$ cat src/rtl/perf_pkg.sv
// Shared definitions for the cycle interval timer: state encoding, read map, default width.
package perf_pkg;

  localparam int unsigned DEFAULT_WIDTH = 32;

  typedef enum logic {
    ST_IDLE    = 1'b0,
    ST_RUNNING = 1'b1
  } state_e;

  localparam logic [1:0] ADDR_LAST  = 2'd0;
  localparam logic [1:0] ADDR_TOTAL = 2'd1;
  localparam logic [1:0] ADDR_COUNT = 2'd2;
  localparam logic [1:0] ADDR_AUX   = 2'd3;

endpackage

$ cat src/rtl/sat_accum.sv
// Combinational saturating adder; sat_o flags that the true sum did not fit in Width bits.
module sat_accum #(
  parameter int unsigned Width = 32
) (
  input  logic [Width-1:0] acc_i,
  input  logic [Width-1:0] addend_i,
  output logic [Width-1:0] sum_o,
  output logic             sat_o
);

  logic [Width:0] full_sum;

  // Carry-out of the widened add marks overflow; clamp the result to all-ones.
  always_comb begin
    full_sum = {1'b0, acc_i} + {1'b0, addend_i};
    sat_o    = full_sum[Width];
    sum_o    = sat_o ? {Width{1'b1}} : full_sum[Width-1:0];
  end

endmodule

$ cat src/rtl/cycle_interval_timer.sv
// Interval timer fed by the free-running cycle counter. Start/Stop pulses timestamp the count;
// closed intervals update last elapsed, a saturating total and a saturating interval count.
// Results are read through a registered 1-cycle-latency port.
// Build option: define CYCLE_TIMER_MAX_EN to add a MaxElapsed register on read address 3;
// otherwise address 3 returns a status word {.., cnt_sat, total_sat, running}.
module cycle_interval_timer
  import perf_pkg::*;
#(
  parameter int unsigned WIDTH     = DEFAULT_WIDTH,
  parameter int unsigned CNT_WIDTH = 16
) (
  input  logic             CLK,
  input  logic             Reset_n,
  input  logic [WIDTH-1:0] CycleCount,
  input  logic             Start,
  input  logic             Stop,
  input  logic             Clear,
  input  logic [1:0]       RdAddr,
  output logic [WIDTH-1:0] RdData,
  output logic             Running,
  output logic             Done
);

  localparam logic [CNT_WIDTH-1:0] CntOne = CNT_WIDTH'(1);

  state_e               state_q, state_d;
  logic [WIDTH-1:0]     stamp_q, stamp_d;
  logic [WIDTH-1:0]     last_q, last_d;
  logic [WIDTH-1:0]     total_q, total_d;
  logic [CNT_WIDTH-1:0] cnt_q, cnt_d;
  logic                 total_sat_q, total_sat_d;
  logic                 cnt_sat_q, cnt_sat_d;
  logic                 done_q, done_d;
  logic [WIDTH-1:0]     rd_data_q, rd_data_d;
`ifdef CYCLE_TIMER_MAX_EN
  logic [WIDTH-1:0]     max_q, max_d;
`endif

  logic [WIDTH-1:0]     live_elapsed;
  logic [WIDTH-1:0]     total_sum;
  logic                 total_ovf;
  logic [CNT_WIDTH-1:0] cnt_sum;
  logic                 cnt_ovf;
  logic                 open_evt;
  logic                 close_evt;

  // Modular subtraction keeps the elapsed value correct across one counter wrap.
  assign live_elapsed = CycleCount - stamp_q;

  // Start is only honoured in IDLE and Stop only in RUNNING, which resolves simultaneous pulses.
  assign open_evt  = (state_q == ST_IDLE) && Start;
  assign close_evt = (state_q == ST_RUNNING) && Stop;

  sat_accum #(
    .Width (WIDTH)
  ) u_total_accum (
    .acc_i    (total_q),
    .addend_i (live_elapsed),
    .sum_o    (total_sum),
    .sat_o    (total_ovf)
  );

  sat_accum #(
    .Width (CNT_WIDTH)
  ) u_cnt_accum (
    .acc_i    (cnt_q),
    .addend_i (CntOne),
    .sum_o    (cnt_sum),
    .sat_o    (cnt_ovf)
  );

  // Next-state for FSM, stamp and result registers; Clear overrides every event.
  always_comb begin
    state_d     = state_q;
    stamp_d     = stamp_q;
    last_d      = last_q;
    total_d     = total_q;
    cnt_d       = cnt_q;
    total_sat_d = total_sat_q;
    cnt_sat_d   = cnt_sat_q;
    done_d      = 1'b0;
`ifdef CYCLE_TIMER_MAX_EN
    max_d       = max_q;
`endif
    if (Clear) begin
      state_d     = ST_IDLE;
      stamp_d     = '0;
      last_d      = '0;
      total_d     = '0;
      cnt_d       = '0;
      total_sat_d = 1'b0;
      cnt_sat_d   = 1'b0;
`ifdef CYCLE_TIMER_MAX_EN
      max_d       = '0;
`endif
    end else if (open_evt) begin
      state_d = ST_RUNNING;
      stamp_d = CycleCount;
    end else if (close_evt) begin
      state_d     = ST_IDLE;
      last_d      = live_elapsed;
      total_d     = total_sum;
      cnt_d       = cnt_sum;
      total_sat_d = total_sat_q | total_ovf;
      cnt_sat_d   = cnt_sat_q | cnt_ovf;
      done_d      = 1'b1;
`ifdef CYCLE_TIMER_MAX_EN
      if (live_elapsed > max_q) begin
        max_d = live_elapsed;
      end
`endif
    end
  end

  // Read mux sampled into RdData; address 0 shows the live count while an interval is open.
  always_comb begin
    rd_data_d = '0;
    unique case (RdAddr)
      ADDR_LAST:  rd_data_d = (state_q == ST_RUNNING) ? live_elapsed : last_q;
      ADDR_TOTAL: rd_data_d = total_q;
      ADDR_COUNT: rd_data_d = WIDTH'(cnt_q);
`ifdef CYCLE_TIMER_MAX_EN
      ADDR_AUX:   rd_data_d = max_q;
`else
      ADDR_AUX:   rd_data_d = WIDTH'({cnt_sat_q, total_sat_q, state_q == ST_RUNNING});
`endif
      default:    rd_data_d = '0;
    endcase
  end

  // All state, with asynchronous reset aborting any open interval.
  always_ff @(posedge CLK or negedge Reset_n) begin
    if (!Reset_n) begin
      state_q     <= ST_IDLE;
      stamp_q     <= '0;
      last_q      <= '0;
      total_q     <= '0;
      cnt_q       <= '0;
      total_sat_q <= 1'b0;
      cnt_sat_q   <= 1'b0;
      done_q      <= 1'b0;
      rd_data_q   <= '0;
`ifdef CYCLE_TIMER_MAX_EN
      max_q       <= '0;
`endif
    end else begin
      state_q     <= state_d;
      stamp_q     <= stamp_d;
      last_q      <= last_d;
      total_q     <= total_d;
      cnt_q       <= cnt_d;
      total_sat_q <= total_sat_d;
      cnt_sat_q   <= cnt_sat_d;
      done_q      <= done_d;
      rd_data_q   <= rd_data_d;
`ifdef CYCLE_TIMER_MAX_EN
      max_q       <= max_d;
`endif
    end
  end

  assign Running = (state_q == ST_RUNNING);
  assign Done    = done_q;
  assign RdData  = rd_data_q;

endmodule

$ cat config.mk
export PLATFORM = asap7
export DESIGN_NAME = cycle_interval_timer
export DESIGN_NICKNAME = d
export VERILOG_FILES = /design/src/rtl/perf_pkg.sv /design/src/rtl/sat_accum.sv /design/src/rtl/cycle_interval_timer.sv
export SDC_FILE = /design/constraint.sdc
export NUM_CORES = 1
export LEC_CHECK = 0
export BUFFER_PORTS_ARGS = -buffer_cell BUFx4_ASAP7_75t_R
export CORE_MARGIN = 1
export CORE_UTILIZATION = 25
export CORNER = TC
export CTS_BUF_LIST = BUFx2_ASAP7_75t_R BUFx4_ASAP7_75t_R BUFx8_ASAP7_75t_R
export DETAILED_ROUTE_END_ITERATION = 8
export PLACE_DENSITY = 0.46
export SETUP_SLACK_MARGIN = 2.0
export SYNTH_ARGS = -nofsm -noshare
export SYNTH_HDL_FRONTEND = slang
export SYNTH_SLANG_ARGS = --single-unit
$ cat constraint.sdc
# times in ps, capacitances in fF
create_clock -name CLK -period 1190 [get_ports CLK]
set_clock_uncertainty 20 [all_clocks]
set_input_delay 238 -clock CLK [delete_from_list [all_inputs] [get_ports CLK]]
set_output_delay 238 -clock CLK [all_outputs]
set_load 3 [all_outputs]
==> flow_metrics.env, run 1 <==
export IMPL_run_status="complete, no violations"
export IMPL_worstRegToRegCells=18
export IMPL_design_area_um2=198
export IMPL_timing_critical_path_cells="BUFx4 > NOR2x1 > FAx1 > FAx1 > INVx1 > FAx1 > INVx1 > FAx1 > MAJx2 > MAJx2 > OA21x2 > OR4x1 > AO221x1 > AO22x2 > OR3x1 > AO21x2 > NAND2x2 > AND2x4 > AO221x2"
export IMPL_drc=0
export IMPL_combinational_family_with_the_most_area_after_synthesis="compound AO/OA/AOI/OAI gates"
export IMPL_final_max_slew_violation_count=0
export IMPL_yosys_area_share_adder=0.0317
export IMPL_synthDistinctLibCells=47
export IMPL_max_freq_mhz=1150
export IMPL_globalplace_congestion=0.539
export IMPL_grt_pass1_wl_mm=6.49
export IMPL_finish_net_count=1514
export IMPL_die_area_um2=810
export IMPL_post_cts_repair_setup_buffers=0
export IMPL_powerDensity_nw_per_um2=2320
export IMPL_yosysSeqAreaShare=0.321
export IMPL_die_w_um=28.5
export IMPL_worstReg2RegEnd="total_q[21]"
export IMPL_fin_crit_share=0.732
export IMPL_regToRegSetupSlack_ps=431
export IMPL_m4_wirelength_um=271
export IMPL_insertion_delay_ps=69
export IMPL_cts_path_max_buffers=2
export IMPL_row_count=97
export IMPL_critical_path_startpoint_type="input port"
export IMPL_clk_pin_slew_worst_paths_ps=19
export IMPL_critical_path_reg2reg_startpoint="stamp_q[0]"
export IMPL_synthSimpleGateAreaFrac=0.211
export IMPL_area_growth_pct=12.9
export IMPL_die_height_um=28.5
export IMPL_path_class="input port to flip-flop"
export IMPL_grt_remaining_overflow=0
export IMPL_cts_hold_repair_buffers=0
export IMPL_slowest_delay_ps=95
export IMPL_largest_delay_share_family_worst_path="adder cells"
export IMPL_max_slew_worst_pin_slew_ps=293
export IMPL_drt_pass1_iterations=4
export IMPL_drt_first_iter_violations=190
export IMPL_cp_max_fo=24
export IMPL_grt_usage=0.0648
export IMPL_first_global_vias=11100
export IMPL_synth_xor_area_share=0.113
export IMPL_finalCriticalPeriod_ps=872
export IMPL_ports_placed_on_the_boundary=73
export IMPL_cts_num_sinks=148
export IMPL_timing_hold_worst_endpoint="last_q[6]"
export IMPL_cts_max_level=4
export IMPL_postSynthCellCount=1280
export IMPL_worst_slew_margin_rel=0.0840
export IMPL_worst_setup_path_end_kind="flip-flop"
export IMPL_critical_path_buf_inv_count=3
export IMPL_synth_seq_cells=148
export IMPL_postRouteWirelength_mm=4.31
export IMPL_wl_m2_mm=2.04
export IMPL_hpwl_mm=3.23
export IMPL_coreArea_um2=692
export IMPL_critical_path_most_common_cell="FAx1_ASAP7_75t_R"
export IMPL_worstPathArrival_ps=899
export IMPL_asyncSetResetFlopFracSynth=1.00
export IMPL_synth_ff_type="DFFASRHQNx1_ASAP7_75t_R"
export IMPL_postCtsResizedCells=0
export IMPL_route_m3_wl_mm=1.92
export IMPL_num_antenna_cells=0
export IMPL_tritoncts_buffer_count=17
export IMPL_hold_path_startpoint="last_q[6]"
export IMPL_finalSetupViolations=0
export IMPL_final_layout_size_suffix_gt1_frac=0.378
export IMPL_crit_path_top_delay_cell="FAx1_ASAP7_75t_R"
export IMPL_layout_common_cells="DFFASRHQNx1_ASAP7_75t_R, TIEHIx1_ASAP7_75t_R, INVx1_ASAP7_75t_R"
export IMPL_antenna_violating_nets_post_route=0
export IMPL_rsz_0062_raised_after_global_routing="no"
export IMPL_layout_filler_cells=3203
export IMPL_placed_cell_area_um2=193
export IMPL_routed_via_density=7.29
export IMPL_tns_ps=0
export IMPL_cap_violations=0
export IMPL_floorplan_initialDensity=0.253
export IMPL_leakage_dissipation_nw=143
export IMPL_num_vias=12600
export IMPL_worst_ir_drop_vdd_mv=0.726
export IMPL_syn_std_cell_area_um2=175
export IMPL_synth_compound_gate_area_share=0.266
export IMPL_topRoutingLayerUsed="M5"
export IMPL_routed_wire_length_per_instance_um=2.50
export IMPL_clk_root_buffer_cell="BUFx8_ASAP7_75t_R"
export IMPL_timing_hold_worst_path_depth=1
export IMPL_yosys_warnings=1
export IMPL_avgSynthCellArea_um2=0.137
export IMPL_placement_io_buffers=72
export IMPL_min_path_type="flip-flop to flip-flop"
export IMPL_cts_tree="done"
export IMPL_grt_start_max_net_pins=90
export IMPL_timing_final_hold_violations=0
export IMPL_total_power_mw=0.458
export IMPL_worstPathRequired_ps=1217
## logic make-up (layout without fill, tap and decap cells)
group                    Yosys count  after routing
XOR/XNOR                         123            123
flip-flops                       148            148
other                              1            148
adder cells (fa/ha/maj)           40             40
AND/OR/NAND/NOR                  399            399
AO/OA/AOI/OAI                    381            381
buffers and inverters            188            245
## layer usage
layer | GRT usage | vias up
M7 | 0 | -
M6 | 0 | 0
M5 | 0.0142 | 0
M4 | 0.0197 | 51
M3 | 0.115 | 452
M2 | 0.170 | 7361
M1 | - | 4728
## final cells by class
type	instances	area, um^2	share of cell area
well taps	243	7.09	0.0359
multi-input cells	943	109	0.551
repair buffers	80	8.16	0.0413
flip-flops and latches	148	56.1	0.284
clock inverters	14	1.88	0.00952
tie cells	148	6.47	0.0328
clock buffers	18	3.15	0.0159
inverters	133	5.82	0.0294
## worst register-to-register path: stages (launching register included)
cell and delay (ps):
DFFASRHQNx1_ASAP7_75t_R 76, NOR2x1_ASAP7_75t_R 22, FAx1_ASAP7_75t_R 96, FAx1_ASAP7_75t_R 39, INVx1_ASAP7_75t_R 22, FAx1_ASAP7_75t_R 27
INVx1_ASAP7_75t_R 21, FAx1_ASAP7_75t_R 29, MAJx2_ASAP7_75t_R 39, MAJx2_ASAP7_75t_R 30, OA21x2_ASAP7_75t_R 26, OR4x1_ASAP7_75t_R 39
AO221x1_ASAP7_75t_R 37, AO22x2_ASAP7_75t_R 35, OR3x1_ASAP7_75t_R 35, AO21x2_ASAP7_75t_R 31, NAND2x2_ASAP7_75t_R 27, AND2x4_ASAP7_75t_R 50
AO221x2_ASAP7_75t_R 38
## report_power, final
part | internal, mW | switching [mW]
clock network | 0.0584 | 0.0680
logic | 0.101 | 0.111
registers | 0.107 | 0.0131
## how the worst max path moves through the flow
stage,from,endpoint,cells past startpoint
floorplan,CycleCount[0],total_q[21],19
global placement,CycleCount[0],total_q[21],19
detailed placement,CycleCount[0],total_q[20],19
CTS,CycleCount[0],total_q[21],19
global route,CycleCount[0],total_q[21],19
finish,CycleCount[0],total_q[21],19
## per-stage QoR
step                      setup slack (ps)  instances   util  hold slack, ps
after global placement                 248       1695  0.278            36.1
final                                  318       1727  0.286            35.8
after detailed placement               244       1695  0.278            36.0
after global routing                   297       1727  0.286            37.8
after floorplan                        341       1427      -            34.4
after CTS                              320       1727  0.286            36.0
## state kept, by name, summed over array words and instances, names as in the netlist
register	cells
RdData	32
last_q	32
stamp_q	32
total_q	32
cnt_q	16
Done	1
Running	1
cnt_sat_q	1
total_sat_q	1
## cell usage after synthesis, types with 2 or more instances
master | number | area (um^2)
AND2x2_ASAP7_75t_R | 87 | 7.61
AND2x4_ASAP7_75t_R | 2 | 0.292
AND3x1_ASAP7_75t_R | 41 | 3.59
AND4x1_ASAP7_75t_R | 21 | 2.14
AO211x2_ASAP7_75t_R | 11 | 2.57
AO21x1_ASAP7_75t_R | 80 | 7.00
AO21x2_ASAP7_75t_R | 6 | 0.612
AO221x1_ASAP7_75t_R | 19 | 2.77
AO221x2_ASAP7_75t_R | 3 | 0.481
AO22x1_ASAP7_75t_R | 35 | 4.59
AO22x2_ASAP7_75t_R | 2 | 0.292
AO31x2_ASAP7_75t_R | 3 | 0.700
AO32x1_ASAP7_75t_R | 3 | 0.350
AOI211x1_ASAP7_75t_R | 19 | 3.32
AOI21x1_ASAP7_75t_R | 25 | 2.92
AOI221x1_ASAP7_75t_R | 2 | 0.408
BUFx2_ASAP7_75t_R | 53 | 3.86
BUFx6f_ASAP7_75t_R | 2 | 0.292
DFFASRHQNx1_ASAP7_75t_R | 148 | 56.1
FAx1_ASAP7_75t_R | 4 | 0.816
INVx1_ASAP7_75t_R | 133 | 5.82
MAJx2_ASAP7_75t_R | 36 | 4.72
NAND2x1_ASAP7_75t_R | 84 | 7.35
NAND3x1_ASAP7_75t_R | 8 | 1.28
NOR2x1_ASAP7_75t_R | 34 | 2.97
NOR3x1_ASAP7_75t_R | 7 | 1.12
OA211x2_ASAP7_75t_R | 74 | 8.63
OA21x2_ASAP7_75t_R | 43 | 4.39
OA221x2_ASAP7_75t_R | 2 | 0.467
OA222x2_ASAP7_75t_R | 2 | 0.350
OAI21x1_ASAP7_75t_R | 29 | 3.38
OAI22x1_ASAP7_75t_R | 20 | 2.92
OR2x2_ASAP7_75t_R | 40 | 3.50
OR3x1_ASAP7_75t_R | 44 | 3.85
OR3x2_ASAP7_75t_R | 10 | 1.02
OR4x1_ASAP7_75t_R | 15 | 1.53
OR4x2_ASAP7_75t_R | 4 | 0.467
XNOR2x2_ASAP7_75t_R | 69 | 11.1
XOR2x2_ASAP7_75t_R | 52 | 8.34
(Power assumes the default switching activity.)
==> run 2: changes to the inputs <==
Settings changed: PLACE_DENSITY 0.46 to 0.47.
Clock period 1190 ps to 760 ps, I/O delays scaled along.
==> flow_metrics.env, run 2 (synthesized netlist as in run 1, its figures left out) <==
export IMPL_cts_path_max_buffers=2
export IMPL_design_area_um2=200
export IMPL_wl_m2_mm=2.00
export IMPL_worstPathRequired_ps=788
export IMPL_tritoncts_buffer_count=17
export IMPL_worst_slack_ps=46.9
export IMPL_antenna_violating_nets_post_route=0
export IMPL_cts_tree="done"
export IMPL_final_max_slew_violation_count=0
export IMPL_routed_via_density=7.21
export IMPL_clk_root_buffer_cell="BUFx8_ASAP7_75t_R"
export IMPL_floorplan_initialDensity=0.253
export IMPL_clk_pin_slew_worst_paths_ps=19
export IMPL_placed_cell_area_um2=195
export IMPL_num_antenna_cells=0
export IMPL_post_place_ws_ps=-28.5
export IMPL_leakage_dissipation_nw=147
export IMPL_finalCriticalPeriod_ps=713
export IMPL_insertion_delay_ps=71
export IMPL_min_path_type="flip-flop to flip-flop"
export IMPL_powerDensity_nw_per_um2=3640
export IMPL_die_w_um=28.5
export IMPL_drc=0
export IMPL_max_slew_worst_pin_slew_ps=302
export IMPL_area_growth_pct=14.5
export IMPL_worstPathArrival_ps=741
export IMPL_worst_ir_drop_vdd_mv=1.28
export IMPL_grt_start_max_net_pins=112
export IMPL_path_class="input port to flip-flop"
export IMPL_finish_net_count=1541
export IMPL_finalSetupViolations=0
export IMPL_final_layout_size_suffix_gt1_frac=0.389
export IMPL_grt_usage=0.0652
export IMPL_globalplace_congestion=0.561
export IMPL_rsz_0062_raised_after_global_routing="no"
export IMPL_first_global_vias=11300
export IMPL_fin_crit_share=0.938
export IMPL_grt_remaining_overflow=0
export IMPL_tns_ps=0
export IMPL_cap_violations=0
export IMPL_placement_io_buffers=72
export IMPL_m4_wirelength_um=300
export IMPL_worst_slew_margin_rel=0.0569
export IMPL_layout_common_cells="DFFASRHQNx1_ASAP7_75t_R, TIEHIx1_ASAP7_75t_R, INVx1_ASAP7_75t_R"
export IMPL_cts_num_sinks=148
export IMPL_ports_placed_on_the_boundary=73
export IMPL_hpwl_mm=3.26
export IMPL_worst_setup_path_end_kind="flip-flop"
export IMPL_max_freq_mhz=1400
export IMPL_num_vias=12600
export IMPL_regToRegSetupSlack_ps=70
export IMPL_grt_pass1_wl_mm=6.50
export IMPL_cts_hold_repair_buffers=0
export IMPL_route_m3_wl_mm=1.95
export IMPL_die_height_um=28.5
export IMPL_run_status="complete, no violations"
export IMPL_drt_pass1_iterations=4
export IMPL_timing_final_hold_violations=0
export IMPL_coreArea_um2=692
export IMPL_die_area_um2=810
export IMPL_drt_first_iter_violations=260
export IMPL_row_count=97
export IMPL_routed_wire_length_per_instance_um=2.47
export IMPL_critical_path_startpoint_type="input port"
export IMPL_postRouteWirelength_mm=4.33
export IMPL_cp_max_fo=24
export IMPL_postCtsResizedCells=0
export IMPL_post_cts_repair_setup_buffers=0
export IMPL_cts_max_level=4
export IMPL_hold_worst_slack_ps=36.2
==> run 2: cell types whose count changed in the layout (fill, tap and decap cells not counted), sizes merged <==
cell     delta
BUF        +27
CKINVDC     +1
INV         -1
==> run 2: worst max-delay path, cell delays in order <==
cell and delay [ps]:
BUFx4_ASAP7_75t_R 23, NOR2x1_ASAP7_75t_R 15, FAx1_ASAP7_75t_R 69, FAx1_ASAP7_75t_R 31, INVx1_ASAP7_75t_R 20, FAx1_ASAP7_75t_R 23, INVx1_ASAP7_75t_R 20, FAx1_ASAP7_75t_R 28
MAJx2_ASAP7_75t_R 39, MAJx2_ASAP7_75t_R 29, OA21x2_ASAP7_75t_R 26, OR4x1_ASAP7_75t_R 39, AO221x1_ASAP7_75t_R 37, AO22x2_ASAP7_75t_R 31, OR3x1_ASAP7_75t_R 33, AO21x2_ASAP7_75t_R 31
NAND2x2_ASAP7_75t_R 16, AND2x4_ASAP7_75t_R 39, AO221x2_ASAP7_75t_R 34
==> run 2: cell type report <==
| cell class | count | area (um^2) |
|---|---|---|
| clock buffers | 18 | 3.15 |
| clock inverters | 14 | 2.08 |
| fillers | 3236 | 491 |
| inverters | 133 | 5.82 |
| multi-input cells | 943 | 109 |
| flip-flops and latches | 148 | 56.1 |
| well taps | 243 | 7.09 |
| tie cells | 148 | 6.47 |
| repair buffers | 107 | 10.8 |
==> run 2: layer usage <==
layer | global-route usage | up-vias | share of wire
M1 | - | 4782 | -
M2 | 0.166 | 7341 | 0.46
M3 | 0.119 | 470 | 0.45
M4 | 0.0207 | 46 | 0.069
M5 | 0.0152 | 0 | 0.018
M6 | 0 | 0 | 0
M7 | 0 | - | 0
==> run 2: worst paths after layout <==
path / start / to / cells past startpoint
min: last_q[16] / last_q[16] / 1
max: CycleCount[0] / total_q[12] / 19
max in group asynchronous: Reset_n / total_q[28] / 2
max reg2reg: stamp_q[0] / total_q[12] / 18
min in group asynchronous: Reset_n / stamp_q[4] / 1
min reg2reg: last_q[16] / last_q[16] / 1
==> run 2: report_power, final <==
| part | internal [mW] | switching (mW) |
|---|---|---|
| Clock | 0.0914 | 0.107 |
| Sequential | 0.167 | 0.0210 |
| Combinational | 0.167 | 0.175 |
| Total | 0.426 | 0.304 |
==> run 2: metrics by stage <==
step | power (mW) | instances | util
6_report | 0.729 | 1754 | 0.290
5_1_grt | 0.760 | 1754 | 0.290
4_1_cts | 0.735 | 1753 | 0.290
3_5_place_dp | 0.535 | 1721 | 0.282
3_3_place_gp | 0.534 | 1721 | 0.282
2_1_floorplan | 0.469 | 1427 | -
==> run 3: changes to the inputs <==
Settings changed: CORE_UTILIZATION 25 to 57, PLACE_DENSITY 0.47 to 0.84.
==> flow_metrics.env, run 3 (synthesized netlist as in run 1, its figures left out) <==
export IMPL_wl_m2_mm=1.26
export IMPL_cts_path_max_buffers=2
export IMPL_cts_tree="done"
export IMPL_worstReg2RegEnd="total_q[2]"
export IMPL_critical_path_reg2reg_startpoint="stamp_q[0]"
export IMPL_die_w_um=19.5
export IMPL_finish_net_count=1534
export IMPL_num_vias=12800
export IMPL_final_layout_size_suffix_gt1_frac=0.386
export IMPL_route_m3_wl_mm=1.68
export IMPL_tns_ps=0
export IMPL_grt_remaining_overflow=0
export IMPL_placed_cell_area_um2=191
export IMPL_finalSetupViolations=0
export IMPL_run_status="complete, no violations"
export IMPL_critical_path_startpoint_type="input port"
export IMPL_worst_ir_drop_vdd_mv=1.53
export IMPL_fin_crit_share=0.968
export IMPL_insertion_delay_ps=81
export IMPL_critical_path_most_common_cell="FAx1_ASAP7_75t_R"
export IMPL_drt_pass1_iterations=4
export IMPL_layout_common_cells="DFFASRHQNx1_ASAP7_75t_R, TIEHIx1_ASAP7_75t_R, INVx1_ASAP7_75t_R"
export IMPL_total_power_mw=0.716
export IMPL_post_place_ws_ps=-45.4
export IMPL_finalCriticalPeriod_ps=736
export IMPL_finalCoreUtilization=0.647
export IMPL_placed_cells=1600
export IMPL_crit_path_top_delay_cell="FAx1_ASAP7_75t_R"
export IMPL_clk_pin_slew_worst_paths_ps=19
export IMPL_rsz_0062_raised_after_global_routing="no"
export IMPL_num_antenna_cells=0
export IMPL_hpwl_mm=2.69
export IMPL_postCtsResizedCells=0
export IMPL_drc=0
export IMPL_routed_via_density=7.84
export IMPL_worst_setup_path_end_kind="flip-flop"
export IMPL_grt_usage=0.112
export IMPL_worstPathRequired_ps=796
export IMPL_die_height_um=19.5
export IMPL_cap_violations=0
export IMPL_topRoutingLayerUsed="M5"
export IMPL_ports_placed_on_the_boundary=73
export IMPL_setup_worst_path_start="CycleCount[0]"
export IMPL_drt_first_iter_violations=320
export IMPL_cts_num_sinks=148
export IMPL_clk_root_buffer_cell="BUFx4_ASAP7_75t_R"
export IMPL_final_max_slew_violation_count=0
export IMPL_final_cells=1632
export IMPL_min_path_type="flip-flop to flip-flop"
export IMPL_first_global_vias=11300
export IMPL_design_area_um2=196
export IMPL_hold_worst_slack_ps=36.6
export IMPL_worstPathArrival_ps=772
export IMPL_routed_wire_length_per_instance_um=2.13
export IMPL_cts_max_level=4
export IMPL_worst_slack_ps=24.3
export IMPL_grt_start_max_net_pins=60
export IMPL_post_cts_repair_setup_buffers=0
export IMPL_globalplace_congestion=0.570
export IMPL_area_growth_pct=11.8
export IMPL_slowest_delay_ps=88
export IMPL_coreArea_um2=302
export IMPL_row_count=64
export IMPL_m4_wirelength_um=489
export IMPL_regToRegSetupSlack_ps=37
export IMPL_tritoncts_buffer_count=17
export IMPL_die_area_um2=381
export IMPL_path_class="input port to flip-flop"
export IMPL_powerDensity_nw_per_um2=3660
export IMPL_worstRegToRegCells=19
export IMPL_cts_hold_repair_buffers=0
export IMPL_timing_hold_worst_path_depth=1
export IMPL_worst_slew_margin_rel=0.216
export IMPL_cp_max_fo=9
export IMPL_leakage_dissipation_nw=145
export IMPL_antenna_violating_nets_post_route=0
export IMPL_postRouteWirelength_mm=3.48
export IMPL_floorplan_initialDensity=0.579
export IMPL_placement_io_buffers=72
export IMPL_grt_pass1_wl_mm=5.65
export IMPL_layout_filler_cells=1566
export IMPL_max_slew_worst_pin_slew_ps=251
export IMPL_endpoint="total_q[2]"
export IMPL_timing_final_hold_violations=0
export IMPL_timing_critical_path_cells="BUFx4 > NOR2x1 > FAx1 > FAx1 > INVx1 > FAx1 > INVx1 > FAx1 > MAJx2 > MAJx2 > OA21x2 > OR4x1 > AO221x1 > AO22x2 > OR3x1 > AO21x2 > NAND2x2 > BUFx3 > OR3x1 > OA211x2"
export IMPL_max_freq_mhz=1360
==> run 3: cell count changes in the layout (fill, tap and decap cells not counted) <==
cell                      change
INVx6_ASAP7_75t_R             -2
BUFx4_ASAP7_75t_R             +1
INVx5_ASAP7_75t_R             +4
BUFx10_ASAP7_75t_R            -3
INVx4_ASAP7_75t_R             -1
BUFx3_ASAP7_75t_R             -3
INVx3_ASAP7_75t_R             +1
BUFx8_ASAP7_75t_R             +1
BUFx6f_ASAP7_75t_R            -1
INVx8_ASAP7_75t_R             -1
INVx2_ASAP7_75t_R             -1
CKINVDCx5p33_ASAP7_75t_R      -2
==> run 3: critical path: cells and delay by family <==
kind / cells / cell delay (ps)
adder cells (fa/ha/maj): 6 / 248
buffers and inverters: 4 / 93
AND/OR/NAND/NOR: 5 / 120
AO/OA/AOI/OAI: 5 / 153
==> run 3: metal layers <==
layer / vias up / GRT usage
M1: 4768 / -
M2: 7024 / 0.283
M3: 957 / 0.220
M4: 54 / 0.0269
M5: 0 / 0.0176
M6: 0 / 0
M7: - / 0
==> run 3: area by class of cell <==
| cell class | count | area (um^2) | area share |
|---|---|---|---|
| flip-flops and latches | 148 | 56.1 | 0.287 |
| well taps | 128 | 3.73 | 0.0191 |
| clock inverters | 12 | 1.40 | 0.00715 |
| clock buffers | 20 | 3.43 | 0.0175 |
| inverters | 133 | 5.82 | 0.0297 |
| repair buffers | 100 | 9.80 | 0.0501 |
| multi-input cells | 943 | 109 | 0.557 |
| tie cells | 148 | 6.47 | 0.0331 |
==> run 3: where the power goes <==
part           internal, mW  switching [mW]  total [mW]  leakage (nW)
combinational         0.164           0.172       0.336           117
sequential            0.167          0.0207       0.188          21.9
clock                0.0954          0.0972       0.193          6.11
total                 0.426           0.290       0.716           145
==> run 3: worst min path at each step <==
stage / startpoint / endpoint / slack [ps]
global placement: last_q[12] / last_q[12] / 36
global route: last_q[5] / last_q[5] / 38
finish: last_q[8] / last_q[8] / 37
floorplan: last_q[12] / last_q[12] / 34
detailed placement: last_q[12] / last_q[12] / 37
CTS: last_q[12] / last_q[12] / 37
